--- config.mk ---
export PLATFORM = asap7
export DESIGN_NAME = bnn_seq_ctrl
export DESIGN_NICKNAME = d
export VERILOG_FILES = /design/src/rtl/bnn_seq_ctrl.sv
export SDC_FILE = /design/constraint.sdc
export NUM_CORES = 1
export LEC_CHECK = 0
export BUFFER_PORTS_ARGS = -buffer_cell BUFx2_ASAP7_75t_R
export CAP_MARGIN = 30
export CORE_ASPECT_RATIO = 1.2
export CORE_UTILIZATION = 30
export CORNER = TC
export DETAILED_ROUTE_END_ITERATION = 12
export GPL_TIMING_DRIVEN = 0
export PLACE_DENSITY_LB_ADDON = 0.08
export SETUP_SLACK_MARGIN = 10.0
export SLEW_MARGIN = 10
export SYNTH_ARGS = -nofsm -noshare
export SYNTH_HDL_FRONTEND = slang
export SYNTH_SLANG_ARGS = --single-unit
--- constraint.sdc ---
# times in ps, capacitances in fF
create_clock -name clk_i -period 510 [get_ports clk_i]
set_input_delay 25.5 -clock clk_i [delete_from_list [all_inputs] [get_ports clk_i]]
set_output_delay 25.5 -clock clk_i [all_outputs]
set_load 0.5 [all_outputs]
--- src/rtl/bnn_seq_ctrl.sv ---
// -----------------------------------------------------------------------------
// bnn_seq_ctrl
// Sequencer that sits in front of the 8-8-4 XNOR-popcount BNN datapath.
// It does two mutually exclusive jobs:
//   * Weight load: accepts a 4-bit nibble stream (low nibble first, then high
//     nibble) and turns each pair into one 8-bit weight write, walking the
//     neuron index from 0 to NUM_NEURONS-1.
//   * Inference: latches one input vector and waits out the datapath pipeline.
//     It then captures the 4-bit result and raises a one-cycle valid pulse.
// Because the two jobs never overlap, weights cannot change under a running
// inference.
//
// Ports
//   clk_i          rising-edge clock
//   reset_i        asynchronous active-high reset
//   ena_i          global enable; 0 freezes every state register and counter
//   load_start_i   begin, or restart, a weight-load session
//   nib_valid_i    nibble stream valid
//   nib_data_i     nibble stream data
//   nib_ready_o    nibble stream ready (combinational)
//   wr_en_o        one-cycle weight write strobe
//   wr_addr_o      neuron index being written
//   wr_data_o      {hi_nibble, lo_nibble}
//   load_busy_o    high while a load session is in progress
//   load_done_o    one-cycle pulse on the last write of a session
//   infer_req_i    request one inference on in_data_i
//   in_data_i      input vector, sampled when the request is accepted
//   x_out_o        held input vector for datapath layer 1
//   res_in_i       registered layer-2 output of the datapath
//   res_out_o      captured result, held until the next capture
//   res_valid_o    one-cycle pulse when res_out_o is updated
// -----------------------------------------------------------------------------
module bnn_seq_ctrl #(
  parameter int NUM_NEURONS = 12,
  parameter int ADDR_W      = 4,
  parameter int PIPE_LAT    = 2
) (
  input  logic              clk_i,
  input  logic              reset_i,
  input  logic              ena_i,
  input  logic              load_start_i,
  input  logic              nib_valid_i,
  input  logic [3:0]        nib_data_i,
  output logic              nib_ready_o,
  output logic              wr_en_o,
  output logic [ADDR_W-1:0] wr_addr_o,
  output logic [7:0]        wr_data_o,
  output logic              load_busy_o,
  output logic              load_done_o,
  input  logic              infer_req_i,
  input  logic [7:0]        in_data_i,
  output logic [7:0]        x_out_o,
  input  logic [3:0]        res_in_i,
  output logic [3:0]        res_out_o,
  output logic              res_valid_o
);

  localparam int LAT_W = (PIPE_LAT < 1) ? 1 : $clog2(PIPE_LAT + 1);

  typedef enum logic [1:0] {
    IDLE       = 2'd0,
    LOAD_LO    = 2'd1,
    LOAD_HI    = 2'd2,
    INFER_WAIT = 2'd3
  } state_t;

  state_t              state_q, state_d;
  logic [ADDR_W-1:0]   idx_q, idx_d;
  logic [3:0]          lo_buf_q, lo_buf_d;
  logic [LAT_W-1:0]    lat_cnt_q, lat_cnt_d;
  logic                wr_en_q, wr_en_d;
  logic [ADDR_W-1:0]   wr_addr_q, wr_addr_d;
  logic [7:0]          wr_data_q, wr_data_d;
  logic                load_done_q, load_done_d;
  logic [7:0]          x_out_q, x_out_d;
  logic [3:0]          res_out_q, res_out_d;
  logic                res_valid_q, res_valid_d;
  logic                nib_accept;

  // Ready only in the load states and only while enabled, so a disabled
  // cycle can never consume a nibble.
  assign nib_ready_o = ena_i && ((state_q == LOAD_LO) || (state_q == LOAD_HI));
  assign nib_accept  = nib_valid_i && nib_ready_o;
  assign load_busy_o = (state_q == LOAD_LO) || (state_q == LOAD_HI);

  // Next-state and registered-output logic. The pulse strobes default to 0
  // every cycle, including disabled ones; everything else holds unless the
  // block is enabled and the current state updates it.
  always_comb begin
    state_d     = state_q;
    idx_d       = idx_q;
    lo_buf_d    = lo_buf_q;
    lat_cnt_d   = lat_cnt_q;
    wr_en_d     = 1'b0;
    wr_addr_d   = wr_addr_q;
    wr_data_d   = wr_data_q;
    load_done_d = 1'b0;
    x_out_d     = x_out_q;
    res_out_d   = res_out_q;
    res_valid_d = 1'b0;

    if (ena_i) begin
      unique case (state_q)
        IDLE: begin
          // A load request beats a simultaneous inference request.
          if (load_start_i) begin
            idx_d   = '0;
            state_d = LOAD_LO;
          end else if (infer_req_i) begin
            x_out_d   = in_data_i;
            lat_cnt_d = LAT_W'(PIPE_LAT);
            state_d   = INFER_WAIT;
          end
        end

        LOAD_LO: begin
          if (load_start_i) begin
            idx_d   = '0;
            state_d = LOAD_LO;
          end else if (nib_accept) begin
            lo_buf_d = nib_data_i;
            state_d  = LOAD_HI;
          end
        end

        LOAD_HI: begin
          // A restart discards the buffered low nibble and suppresses the
          // write even if a nibble is handshaken in the same cycle.
          if (load_start_i) begin
            idx_d   = '0;
            state_d = LOAD_LO;
          end else if (nib_accept) begin
            wr_en_d   = 1'b1;
            wr_addr_d = idx_q;
            wr_data_d = {nib_data_i, lo_buf_q};
            if (idx_q == ADDR_W'(NUM_NEURONS - 1)) begin
              load_done_d = 1'b1;
              idx_d       = '0;
              state_d     = IDLE;
            end else begin
              idx_d   = idx_q + ADDR_W'(1);
              state_d = LOAD_LO;
            end
          end
        end

        INFER_WAIT: begin
          // Count down the pipeline stages, then sample the result on the
          // following enabled edge.
          if (lat_cnt_q != '0) begin
            lat_cnt_d = lat_cnt_q - LAT_W'(1);
          end else begin
            res_out_d   = res_in_i;
            res_valid_d = 1'b1;
            state_d     = IDLE;
          end
        end

        default: state_d = IDLE;
      endcase
    end
  end

  // State and output registers with asynchronous reset to the idle state.
  always_ff @(posedge clk_i or posedge reset_i) begin
    if (reset_i) begin
      state_q     <= IDLE;
      idx_q       <= '0;
      lo_buf_q    <= '0;
      lat_cnt_q   <= '0;
      wr_en_q     <= 1'b0;
      wr_addr_q   <= '0;
      wr_data_q   <= '0;
      load_done_q <= 1'b0;
      x_out_q     <= '0;
      res_out_q   <= '0;
      res_valid_q <= 1'b0;
    end else begin
      state_q     <= state_d;
      idx_q       <= idx_d;
      lo_buf_q    <= lo_buf_d;
      lat_cnt_q   <= lat_cnt_d;
      wr_en_q     <= wr_en_d;
      wr_addr_q   <= wr_addr_d;
      wr_data_q   <= wr_data_d;
      load_done_q <= load_done_d;
      x_out_q     <= x_out_d;
      res_out_q   <= res_out_d;
      res_valid_q <= res_valid_d;
    end
  end

  assign wr_en_o     = wr_en_q;
  assign wr_addr_o   = wr_addr_q;
  assign wr_data_o   = wr_data_q;
  assign load_done_o = load_done_q;
  assign x_out_o     = x_out_q;
  assign res_out_o   = res_out_q;
  assign res_valid_o = res_valid_q;

endmodule

Word-level counts from Yosys, hierarchy flattened
Cells that the tools add are included.
Operators by class
  $add $sub $neg: 2
  equality and inequality tests: 12
  mux-type cells: 30
  bitwise gates (word level): 2
  reduce and logical (&&, ||, !) cells: 15
Operator list (number)
  $mux 2: 10
  $mux 4: 4
  $reduce_and 4->1: 4
  $mux 1: 13
  $reduce_and 5->1: 2
  $ne 3x3->1 const B: 3
  $ne 2x2->1 const B: 4
  $pmux 2 s4: 1
  $pmux 4 s2: 1
  $reduce_bool 2->1: 3
  $add 4x1->4 const B: 1
  $eq 2x2->1 const B: 2
  $eq 4x4->1 const B: 1
  $pmux 2 s2: 1
  $reduce_and 3->1: 1
  $eq 2x1->1 const B: 1
  $logic_and 1x1->1: 2
  $logic_not 2->1: 1
  $ne 2x1->1 const B: 1
  $not 1->1: 2
  $reduce_or 2->1: 1
  $sub 2x1->2 const B: 1
  $logic_or 1x1->1: 1
Word-level totals
  bits in registers: 39
  input port bits: 22
  output and inout bits: 29
  word-level logic and storage cells: 72

Depth between registers and ports, before layout
Gate-level depths: netlist of run 1.
  depth in word-level cells: 8
  gate-level depth with buffers: 8
  depth with buffers taken out: 5

Worst setup path after synthesis of run 1
Ideal clock, no wire load.
  path kind: register to register
  start: register state_q[0]
  end: register res_out_q[0], in the netlist res_out_o[0]
  setup time: 18.8 ps
  arrival: 217.7 ps
  data required time: 491.2 ps
  setup slack: 273.5 ps
  stages on the path, launching flop included: 7
  path buffers: 2
  period minus slack after synthesis: 236.5 ps
  cell sequence: DFFASRHQNx1 -> BUFx3 -> OR2x2 -> OR4x1 -> BUFx3 -> NAND2x1 -> OA21x2
On the way
  cells in the longest elaborated chain, start to end: 2
Ends and longest elaborated chain
  start: declaration: line 67  | state_t state_q, state_d;
  start signal: assignment: line 179  | state_q <= state_d;
  $eq 2x2->1: line 103  | unique case (state_q)
  $reduce_and 3->1 (no line)
  end signal: assignment: line 188  | res_out_q <= res_out_d;
  end: declaration: line 76  | logic [3:0] res_out_q, res_out_d;
Every way passes these cells.
A chain may end at the register's enable or synchronous reset.

Worst setup path after layout of run 1
  start: register state_q[1]
  end: output nib_ready_o
On the way
  cells in the longest elaborated chain, start to end: 3
  elaborated cells on any way between the ends: 4
  classes of those cells: eq/ne (2); reduce/logical (2)
Ends and longest elaborated chain
  $eq 2x1->1 or $eq 2x2->1 (tied branches): line 82  | assign nib_ready_o = ena_i && ((state_q == LOAD_LO) || (state_q == LOAD_HI));
  $logic_or 1x1->1 (*): line 82
  $logic_and 1x1->1 (*): line 82
  end: declaration: line 44  | output logic nib_ready_o,
Every way passes the cells marked *; elsewhere a longest branch is shown, timed or not.

==> results of run 1 <==
metal layers:
| layer | wire, um | up-vias | track usage (%) |
|---|---|---|---|
| M7 | 0 | - | 0 |
| M6 | 0 | 0 | 0 |
| M5 | 32 | 0 | 2.427 |
| M4 | 29 | 39 | 1.335 |
| M3 | 264 | 97 | 9.858 |
| M2 | 222 | 1108 | 10.96 |
| M1 | - | 828 | - |
final cells by class:
class	count	area share, %
Clock inverter	1	0.1844
Multi-Input combinational cell	106	27.22
Sequential cell	39	37.40
Tap cell	78	5.754
Clock buffer	7	1.881
Inverter	41	4.722
Buffer	11	3.689
Timing Repair Buffer	77	14.83
Tie cell	39	4.316
report_power, final:
| group | total, uW | internal [uW] | switching, uW | leakage, uW |
|---|---|---|---|---|
| clock | 56.0 | 25.5 | 30.5 | 0.000964 |
| combinational | 161 | 94.9 | 65.7 | 0.0209 |
| sequential | 160 | 138 | 22.8 | 0.00683 |
final timing paths:
path | to | slack (ps) | start
min reg2reg | wr_addr_o[0] | 55 | wr_addr_o[0]
max | nib_ready_o | 225 | state_q[1]
min | x_out_o[4] | 5 | in_data_i[4]
min in group asynchronous | x_out_o[4] | 16 | reset_i
max in group asynchronous | wr_addr_o[0] | 423 | reset_i
max reg2reg | x_out_o[0] | 252 | state_q[1]
flip-flops by register name, summed over array words and instances (netlist names):
signal	cells
load_done_o	1
state_q	2
wr_addr_o	4
lo_buf_q	4
idx_q	4
res_out_o	4
x_out_o	8
lat_cnt_q	2
res_valid_o	1
wr_en_o	1
wr_data_o	8
per-stage QoR:
stage               power, uW  worst slack, ps
floorplan               273.8            273.5
global placement        322.0            257.0
detailed placement      323.0            258.2
CTS                     380.6            220.5
global route            395.0            211.0
finish                  377.1            225.0
cells by family after synthesis:
logic type	Yosys count	synth area share, %
other	1	0.1514
flip-flops	39	51.16
XOR/XNOR	1	0.5550
buffers and inverters	52	11.45
AO/OA/AOI/OAI	45	16.90
AND/OR/NAND/NOR	60	19.78
synth_stat cells:
| cell | instances |
|---|---|
| NAND2x2 | 1 |
| OR3x1 | 1 |
| BUFx2 | 2 |
| OR4x2 | 1 |
| AND5x1 | 1 |
| OA211x2 | 1 |
| OA31x2 | 1 |
| AO32x1 | 1 |
| OR5x1 | 2 |
| NOR2x1 | 3 |
| AND3x1 | 3 |
| XOR2x2 | 1 |
| AOI21x1 | 2 |
| NAND3x1 | 1 |
| TIEHIx1 | 1 |
| AOI211x1 | 1 |
| INVx1 | 40 |
| AND4x1 | 1 |
| OAI22x1 | 1 |
| AND2x2 | 5 |
| AO21x1 | 4 |
| DFFASRHQNx1 | 39 |
| OA21x2 | 29 |
| BUFx6f | 3 |
| AO21x2 | 1 |
| AND2x4 | 1 |
| NAND2x1 | 28 |
| BUFx3 | 4 |
| OR4x1 | 4 |
| OAI21x1 | 4 |
| INVx5 | 1 |
| OR2x2 | 5 |
| BUFx12f | 2 |
| AND4x2 | 3 |
what timing repair did:
| action | in CTS | in global routing |
|---|---|---|
| gates resized for setup | 0 | 0 |
| hold buffers | 18 | 10 |
| endpoints found under the hold margin | 32 | 10 |
tightest hold or removal path: cells and delay by family:
kind | cells | cell delay, ps
compound gates | 1 | 22
buf+inv | 2 | 32
==> impl_metrics.csv, run 1 <==
group,metric,value,unit
setup_path,crit_path_start_kind,"flop",
detailed_routing,drc,0,
clock_network,cts-root-buf,"BUFx2",
sta,clock.fmax,3.509,GHz
setup_path,crit_cells,4,
setup_path,crit_buf_inv,2,
sta,worst_pin_slew,82.11,ps
setup_path,criticalPathCategory,"flop to output pin",
synthesis,avgSynthCellArea,0.1459,um2
setup_path,cp.arrival,260,ps
cells_and_area,multi_input_comb_area,10.76,um2
detailed_routing,routed_wl,548,um
global_route,grt.total_usage,5.000,%
die,initial_utilization,30.80,%
cells_and_area,final_cell_mix,"BUFx2, INVx1, DFFASRHQNx1, TIEHIx1, OA21x2",
detailed_routing,ant_nets,0,
die,io_pins,51,
power,p_leak,0.02866,uW
min_path,hold_depth,3,
clock_network,tritoncts,"done",
die,core-area,93.82,um2
clock_network,cts_setup_buffers,0,
synthesis,synth.area.top_cells,"DFFASRHQNx1, OA21x2, NAND2x1, INVx1, BUFx12f",
cells_and_area,antenna_cells,0,
synthesis,synth_top_area_cell,"DFFASRHQNx1",
setup_path,required,485,ps
detailed_routing,viasPerCell,5.193,
cells_and_area,seq_area,14.78,um2
sta,min_period,285.0,ps
power,ir_worst_vdd,0.001980,V
die,die_w,10.96,um
synthesis,yosys_warnings,1,
job,cap_violations,0,
synthesis,syn_area,28.90,um2
min_path,hold_class,"input pin to flop",
clock_network,cts_buffers,5,
setup_path,crit_path_max_fanout,10,
setup_path,path_cells,"BUFx2, XOR2x2, AND2x2, BUFx2",
clock_network,clk_latency,54,ps
detailed_routing,routedWlPerCell,1.373,um
detailed_routing,dr.pass1.iters,2,
sta,grt_setup_unrepaired,"false",
cells_and_area,area_growth,36.78,%
setup_path,crit_family,"flip-flops",
sta,fin_crit_sh,55.88,%
placed_design,dp_hpwl,396.4,um
run_status,status,"complete, no violations",
global_route,grt_overflow,0,
cells_and_area,layout_commonest_cell,"BUFx2",
sta,whs,4.831,ps
cells_and_area,nFillCells,523,
clock_network,clock-sinks,39,
detailed_routing,num_vias,2072,
power,power_density,9541,mW/mm2
cells_and_area,layoutNonFillerInstCount,399,
synthesis,syn_inst,198,
synthesis,synth-seq-cells,39,
global_route,first_global_vias,1984,
sta,setup_tns,0,ps
placed_design,io_buffers,48,
cells_and_area,nNetsFinal,342,
cells_and_area,final_area,39.53,um2
die,dieArea,139.7,um2
setup_path,cp-end-kind,"output pin",
sta,relSlewSlack,74.34,%
placed_design,place_congestion,0.4966,
setup_path,critPathMaxStageDelay,81,ps
sta,slew_viol_final,0,
clock_network,clockBufferDepth,2,
die,die_h,12.75,um
placed_design,dpl-instance-area,36.67,um2
setup_path,crit_slowest_cell,"DFFASRHQNx1",
clock_network,path_clk_slew,36,ps
clock_network,h-tree-depth,2,
detailed_routing,drt_iter0_drc,65,
placed_design,dp_cells,363,
cells_and_area,final_util,42.13,%
sta,skew,5.343,ps
synthesis,synth_cell_type_count,34,
global_route,grt_first_pass_wirelength,902,um
die,rows,39,
cells_and_area,drive_above_1_share,45.79,%
setup_path,reg2reg_depth,6,
global_route,grt_max_degree,24,
synthesis,synth_top_cell_area_share,51.16,%
setup_path,cp_common_cell,"BUFx2",
sta,hold_viol,0,
synthesis,ys_seq_area_share,51.16,%
sta,finalSetupViolations,0,
(Power assumes the default switching activity.)
==> run 2: changes to the inputs <==
==> constraint.sdc (replaced) <==
# times in ps, capacitances in fF
create_clock -name clk_i -period 255 [get_ports clk_i]
set_input_delay 12.75 -clock clk_i [delete_from_list [all_inputs] [get_ports clk_i]]
set_output_delay 12.75 -clock clk_i [all_outputs]
set_load 0.5 [all_outputs]
==> run 2 against run 1 <==
Core utilization is 3.8 points higher; combinational power increased by 130%; critical endpoint is now res_out_o[2]; critical path type is now flop to flop; global-route usage up 0.12 points; highest routed layer unchanged.
==> impl_metrics.csv, run 2 (synthesis results as in run 1) <==
group,metric,value,unit
setup_path,crit_buf_inv,2,
setup_path,required,292,ps
detailed_routing,ant_nets,0,
power,power_density,18800,mW/mm2
power,p_leak,0.03595,uW
power,ir_worst_vdd,0.004032,V
sta,clock.fmax,4.027,GHz
sta,min_period,248.3,ps
global_route,grt_overflow,0,
setup_path,path_cells,"BUFx3, OR2x6, OR4x1, BUFx6f, NAND2x2, OA21x2",
setup_path,crit_path_start_kind,"flop",
setup_path,critPathMaxStageDelay,76,ps
placed_design,post-place-ws,3.221,ps
global_route,grt_first_pass_wirelength,930,um
clock_network,clock-sinks,39,
setup_path,criticalPathCategory,"flop to flop",
clock_network,clk_latency,55,ps
placed_design,io_buffers,48,
setup_path,crit_family,"simple AND/OR/NAND/NOR gates",
placed_design,place_congestion,0.4966,
sta,hold_viol,0,
detailed_routing,num_vias,2152,
sta,grt_setup_unrepaired,"true",
die,core-area,93.82,um2
detailed_routing,wl_m3,276,um
detailed_routing,dr.pass1.iters,2,
cells_and_area,area_growth,49.19,%
run_status,status,"complete, no violations",
setup_path,cp.arrival,285,ps
detailed_routing,m2_length,227,um
sta,fin_crit_sh,97.39,%
cells_and_area,final_area,43.11,um2
die,die_w,10.96,um
clock_network,cts_buffers,5,
sta,skew,6.298,ps
placed_design,dp_hpwl,396.4,um
sta,setup_tns,0,ps
detailed_routing,drc,0,
clock_network,clockBufferDepth,2,
sta,relSlewSlack,74.05,%
cells_and_area,antenna_cells,0,
detailed_routing,routedWlPerCell,1.318,um
cells_and_area,nNetsFinal,368,
cells_and_area,drive_above_1_share,52.45,%
detailed_routing,routed_wl,560,um
global_route,first_global_vias,2125,
sta,slew_viol_final,0,
die,io_pins,51,
die,initial_utilization,30.80,%
power,power,810.5,uW
placed_design,dpl-instance-area,36.67,um2
setup_path,crit_slowest_cell,"DFFASRHQNx1",
detailed_routing,drt_iter0_drc,38,
clock_network,cts-root-buf,"BUFx2",
detailed_routing,top_layer_used,"M5",
clock_network,h-tree-depth,2,
cells_and_area,layoutNonFillerInstCount,425,
setup_path,crit_path_max_fanout,8,
cells_and_area,final_cell_mix,"BUFx2, DFFASRHQNx1, TIEHIx1, INVx1, OA21x2",
min_path,hold_class,"input pin to asynchronous set/reset pin",
sta,worst_pin_slew,83.03,ps
global_route,grt.total_usage,5.120,%
die,rows,39,
cells_and_area,layout_commonest_cell,"BUFx2",
global_route,grt_max_degree,24,
detailed_routing,dr_wl_m4,26,um
detailed_routing,viasPerCell,5.064,
sta,worst_slack,6.654,ps
sta,finalSetupViolations,0,
die,dieArea,139.7,um2
clock_network,path_clk_slew,36,ps
placed_design,dp_cells,363,
setup_path,cp-end-kind,"flop",
job,cap_violations,0,
die,die_h,12.75,um
clock_network,tritoncts,"done",
-- run 2: cell types whose count changed in the layout (fill, tap and decap cells not counted), moves of 3 or more --
cell	before	now
BUFx12f	2	5
BUFx2	83	89
BUFx3	4	16
BUFx6f	3	8
NAND2x1	28	20
NAND2x2	1	9
-- run 2: layer usage --
metal	track usage (%)	up-vias
M6	0	0
M2	11.10	1154
M5	2.457	0
M1	-	880
M4	1.278	39
M7	0	-
M3	10.30	79
-- run 2: final timing paths --
path | to | cells after the start | from | slack (ps)
worst max-delay path | res_out_o[2] | 6 | state_q[1] | 7
worst min-delay path | x_out_o[4] | 4 | reset_i | 4
worst max register to register | res_out_o[2] | 6 | state_q[1] | 7
worst min register to register | wr_addr_o[0] | 1 | wr_addr_o[0] | 55
max in group asynchronous | idx_q[2] | 5 | reset_i | 180
min in group clk_i | lat_cnt_q[0] | 4 | infer_req_i | 4
-- run 2: layout make-up --
| type | count | area [um2] |
|---|---|---|
| Buffer | 11 | 1.823 |
| Clock buffer | 7 | 0.7436 |
| Clock inverter | 1 | 0.07290 |
| Fill cell | 545 | 50.71 |
| Inverter | 41 | 1.895 |
| Multi-Input combinational cell | 106 | 11.31 |
| Sequential cell | 39 | 14.78 |
| Tap cell | 78 | 2.274 |
| Tie cell | 39 | 1.706 |
| Timing Repair Buffer | 103 | 8.500 |
-- run 2: worst min-delay path: stages --
cell and delay (ps):
BUFx2 15, BUFx2 17, BUFx2 18, INVx2 33
-- run 2: power breakdown --
group	switching (uW)	internal (uW)	total [uW]
Clock	60.5	51.1	112
Sequential	51.9	275	327
Combinational	142	229	372
Total	255	556	811
-- run 2: per-stage QoR --
| stage | hold slack, ps | util (%) |
|---|---|---|
| global route | 1.634 | 45.95 |
| detailed placement | 34.41 | 39.08 |
| finish | 3.630 | 45.95 |
| global placement | 39.97 | 38.73 |
| CTS | 0.9567 | 44.27 |
| floorplan | 23.42 | - |
-- run 2: repair_timing --
action,4_1_cts,5_1_grt
setup buffers,9,9
hold buffers,35,0
resized for setup,11,11
hold endpoints to repair,38,0
gates cloned,0,1
endpoints found under the setup margin,8,24
pin swaps,2,3
==> run 3: changes to the inputs <==
--- a/config.mk
+++ b/config.mk
@@ -8,7 +8,7 @@
 export BUFFER_PORTS_ARGS = -buffer_cell BUFx2_ASAP7_75t_R
 export CAP_MARGIN = 30
 export CORE_ASPECT_RATIO = 1.2
-export CORE_UTILIZATION = 30
+export CORE_UTILIZATION = 35
 export CORNER = TC
 export DETAILED_ROUTE_END_ITERATION = 12
 export GPL_TIMING_DRIVEN = 0
==> run 3 against run 2 <==
Combinational power shrank 3%; worst setup slack gained 4.1 ps; clock power is essentially flat; clock-buffer cell count is the same; sequential cell count is the same; core utilization grew 6.2 points.
==> impl_metrics.csv, run 3 (synthesis results as in run 1) <==
group,metric,value,unit
run_status,status,"complete, no violations",
placed_design,dp_cells,357,
cells_and_area,layoutNonFillerInstCount,416,
power,clockPowerShare,14.1,%
global_route,grt.total_usage,5.920,%
global_route,grt_util_m4,1.449,%
power,power,792.6,uW
placed_design,dpl-instance-area,36.44,um2
setup_path,required,293,ps
global_route,grt_first_pass_wirelength,957,um
detailed_routing,ant_nets,0,
cells_and_area,final_cell_mix,"BUFx2, DFFASRHQNx1, TIEHIx1, INVx1, OA21x2",
die,die_h,11.95,um
placed_design,place_congestion,0.5032,
sta,hold_viol,0,
die,core-area,80.31,um2
clock_network,clock-sinks,39,
placed_design,dp_hpwl,384.1,um
job,cap_violations,0,
power,p_leak,0.03378,uW
setup_path,crit_path_start_kind,"flop",
cells_and_area,final_area,41.89,um2
setup_path,crit_path_max_fanout,4,
sta,clock.fmax,4.095,GHz
cells_and_area,drive_above_1_share,50.00,%
cells_and_area,antenna_cells,0,
global_route,m2_usage,12.48,%
setup_path,crit_family,"buffers and inverters",
setup_path,cp-end-kind,"flop",
setup_path,cp.arrival,282,ps
sta,fin_crit_sh,95.76,%
power,seq_power_share,40.6,%
detailed_routing,num_vias,2197,
sta,finalSetupViolations,0,
detailed_routing,drt_iter0_drc,45,
setup_path,crit_buf_inv,4,
detailed_routing,routedWlPerCell,1.329,um
clock_network,tritoncts,"done",
cells_and_area,nNetsFinal,365,
placed_design,io_buffers,48,
clock_network,clockBufferDepth,2,
power,ir_worst_vdd,0.003763,V
global_route,top_usage_layer,"M2",
clock_network,path_clk_slew,36,ps
setup_path,critPathMaxStageDelay,69,ps
min_path,hold_class,"input pin to flop",
clock_network,h-tree-depth,2,
power,combPwrFrac,45.3,%
power,p_switching,247.6,uW
power,power_density,18920,mW/mm2
sta,slew_viol_final,0,
sta,setup_tns,0,ps
detailed_routing,routed_wl,553,um
detailed_routing,dr.pass1.iters,2,
setup_path,cp_common_cell,"BUFx3",
setup_path,criticalPathCategory,"flop to flop",
setup_path,path_cells,"BUFx3, INVx2, OR5x1, BUFx6f, BUFx3, NAND2x1, OA21x2",
power,p_int,545.0,uW
detailed_routing,drc,0,
clock_network,clk_latency,54,ps
power,switching_share,31.24,%
sta,grt_setup_unrepaired,"true",
global_route,grt_max_degree,22,
clock_network,cts-root-buf,"BUFx2",
cells_and_area,area_growth,44.95,%
sta,skew,5.400,ps
setup_path,crit_slowest_cell,"DFFASRHQNx1",
global_route,grt_overflow,0,
sta,relSlewSlack,71.87,%
global_route,gr-usage-m3,12.24,%
die,dieArea,123.0,um2
detailed_routing,viasPerCell,5.281,
die,rows,36,
die,die_w,10.29,um
global_route,first_global_vias,2221,
clock_network,cts_buffers,5,
sta,min_period,244.2,ps
sta,worst_pin_slew,90.02,ps
die,io_pins,51,
die,initial_utilization,35.98,%
cells_and_area,layout_commonest_cell,"BUFx2",
[run 3: cell count changes in the layout (fill, tap and decap cells not counted), sizes merged]
cell and delta:
BUF -3
[run 3: repair_timing]
item	CTS	global route
gates resized for setup	7	6
setup buffers	10	6
gates cloned	1	0
pin swaps	1	3
endpoints found under the hold margin	40	0
setup endpoints to repair	7	25
hold buffers	35	0
[run 3: cell type report]
cell class / count / area (um2)
plain buffers: 10 / 1.677
clock buffers: 7 / 0.7436
clock inverters: 1 / 0.07290
fillers: 501 / 38.42
inverters: 41 / 1.881
multi-input cells: 106 / 10.82
flip-flops and latches: 39 / 14.78
well taps: 72 / 2.100
tie cells: 39 / 1.706
repair buffers: 101 / 8.106
[run 3: worst reg2reg max path, stage delays in order, from the launching register on]
cell and delay [ps]:
DFFASRHQNx1 69, BUFx3 24, INVx2 9, OR5x1 47
BUFx6f 24, BUFx3 21, NAND2x1 11, OA21x2 24
[run 3: power by group through the flow]
stage / Sequential (uW) / Clock (uW) / Combinational (uW)
4_1_cts: 321 / 115 / 352
3_5_place_dp: 329 / 0 / 316
5_1_grt: 327 / 120 / 381
2_1_floorplan: 324 / 0 / 224
3_3_place_gp: 329 / 0 / 314
6_report: 322 / 112 / 359
[run 3: stage by stage]
step,utilization [%],worst slack (ps),hold slack (ps)
5_1_grt,52.16,3.462,0.7695
3_3_place_gp,45.03,2.696,39.94
2_1_floorplan,-,18.48,23.42
3_5_place_dp,45.37,2.947,36.99
4_1_cts,51.13,3.319,2.499
6_report,52.16,10.80,4.604
[run 3: path summary, 6_finish.rpt]
path | from | to | slack [ps] | depth (start not counted)
max | state_q[1] | x_out_o[3] | 11 | 7
min | infer_req_i | lat_cnt_q[0] | 5 | 4
max reg2reg | state_q[1] | x_out_o[3] | 11 | 7
min reg2reg | wr_addr_o[0] | wr_addr_o[0] | 55 | 1
max in group asynchronous | reset_i | wr_addr_o[0] | 181 | 5
min in group asynchronous | reset_i | wr_data_o[7] | 6 | 4
[run 3: routing by layer]
layer / vias up / wire length (um)
M7: - / 0
M6: 0 / 0
M5: 0 / 37
M4: 37 / 29
M3: 99 / 266
M2: 1187 / 219
M1: 874 / -
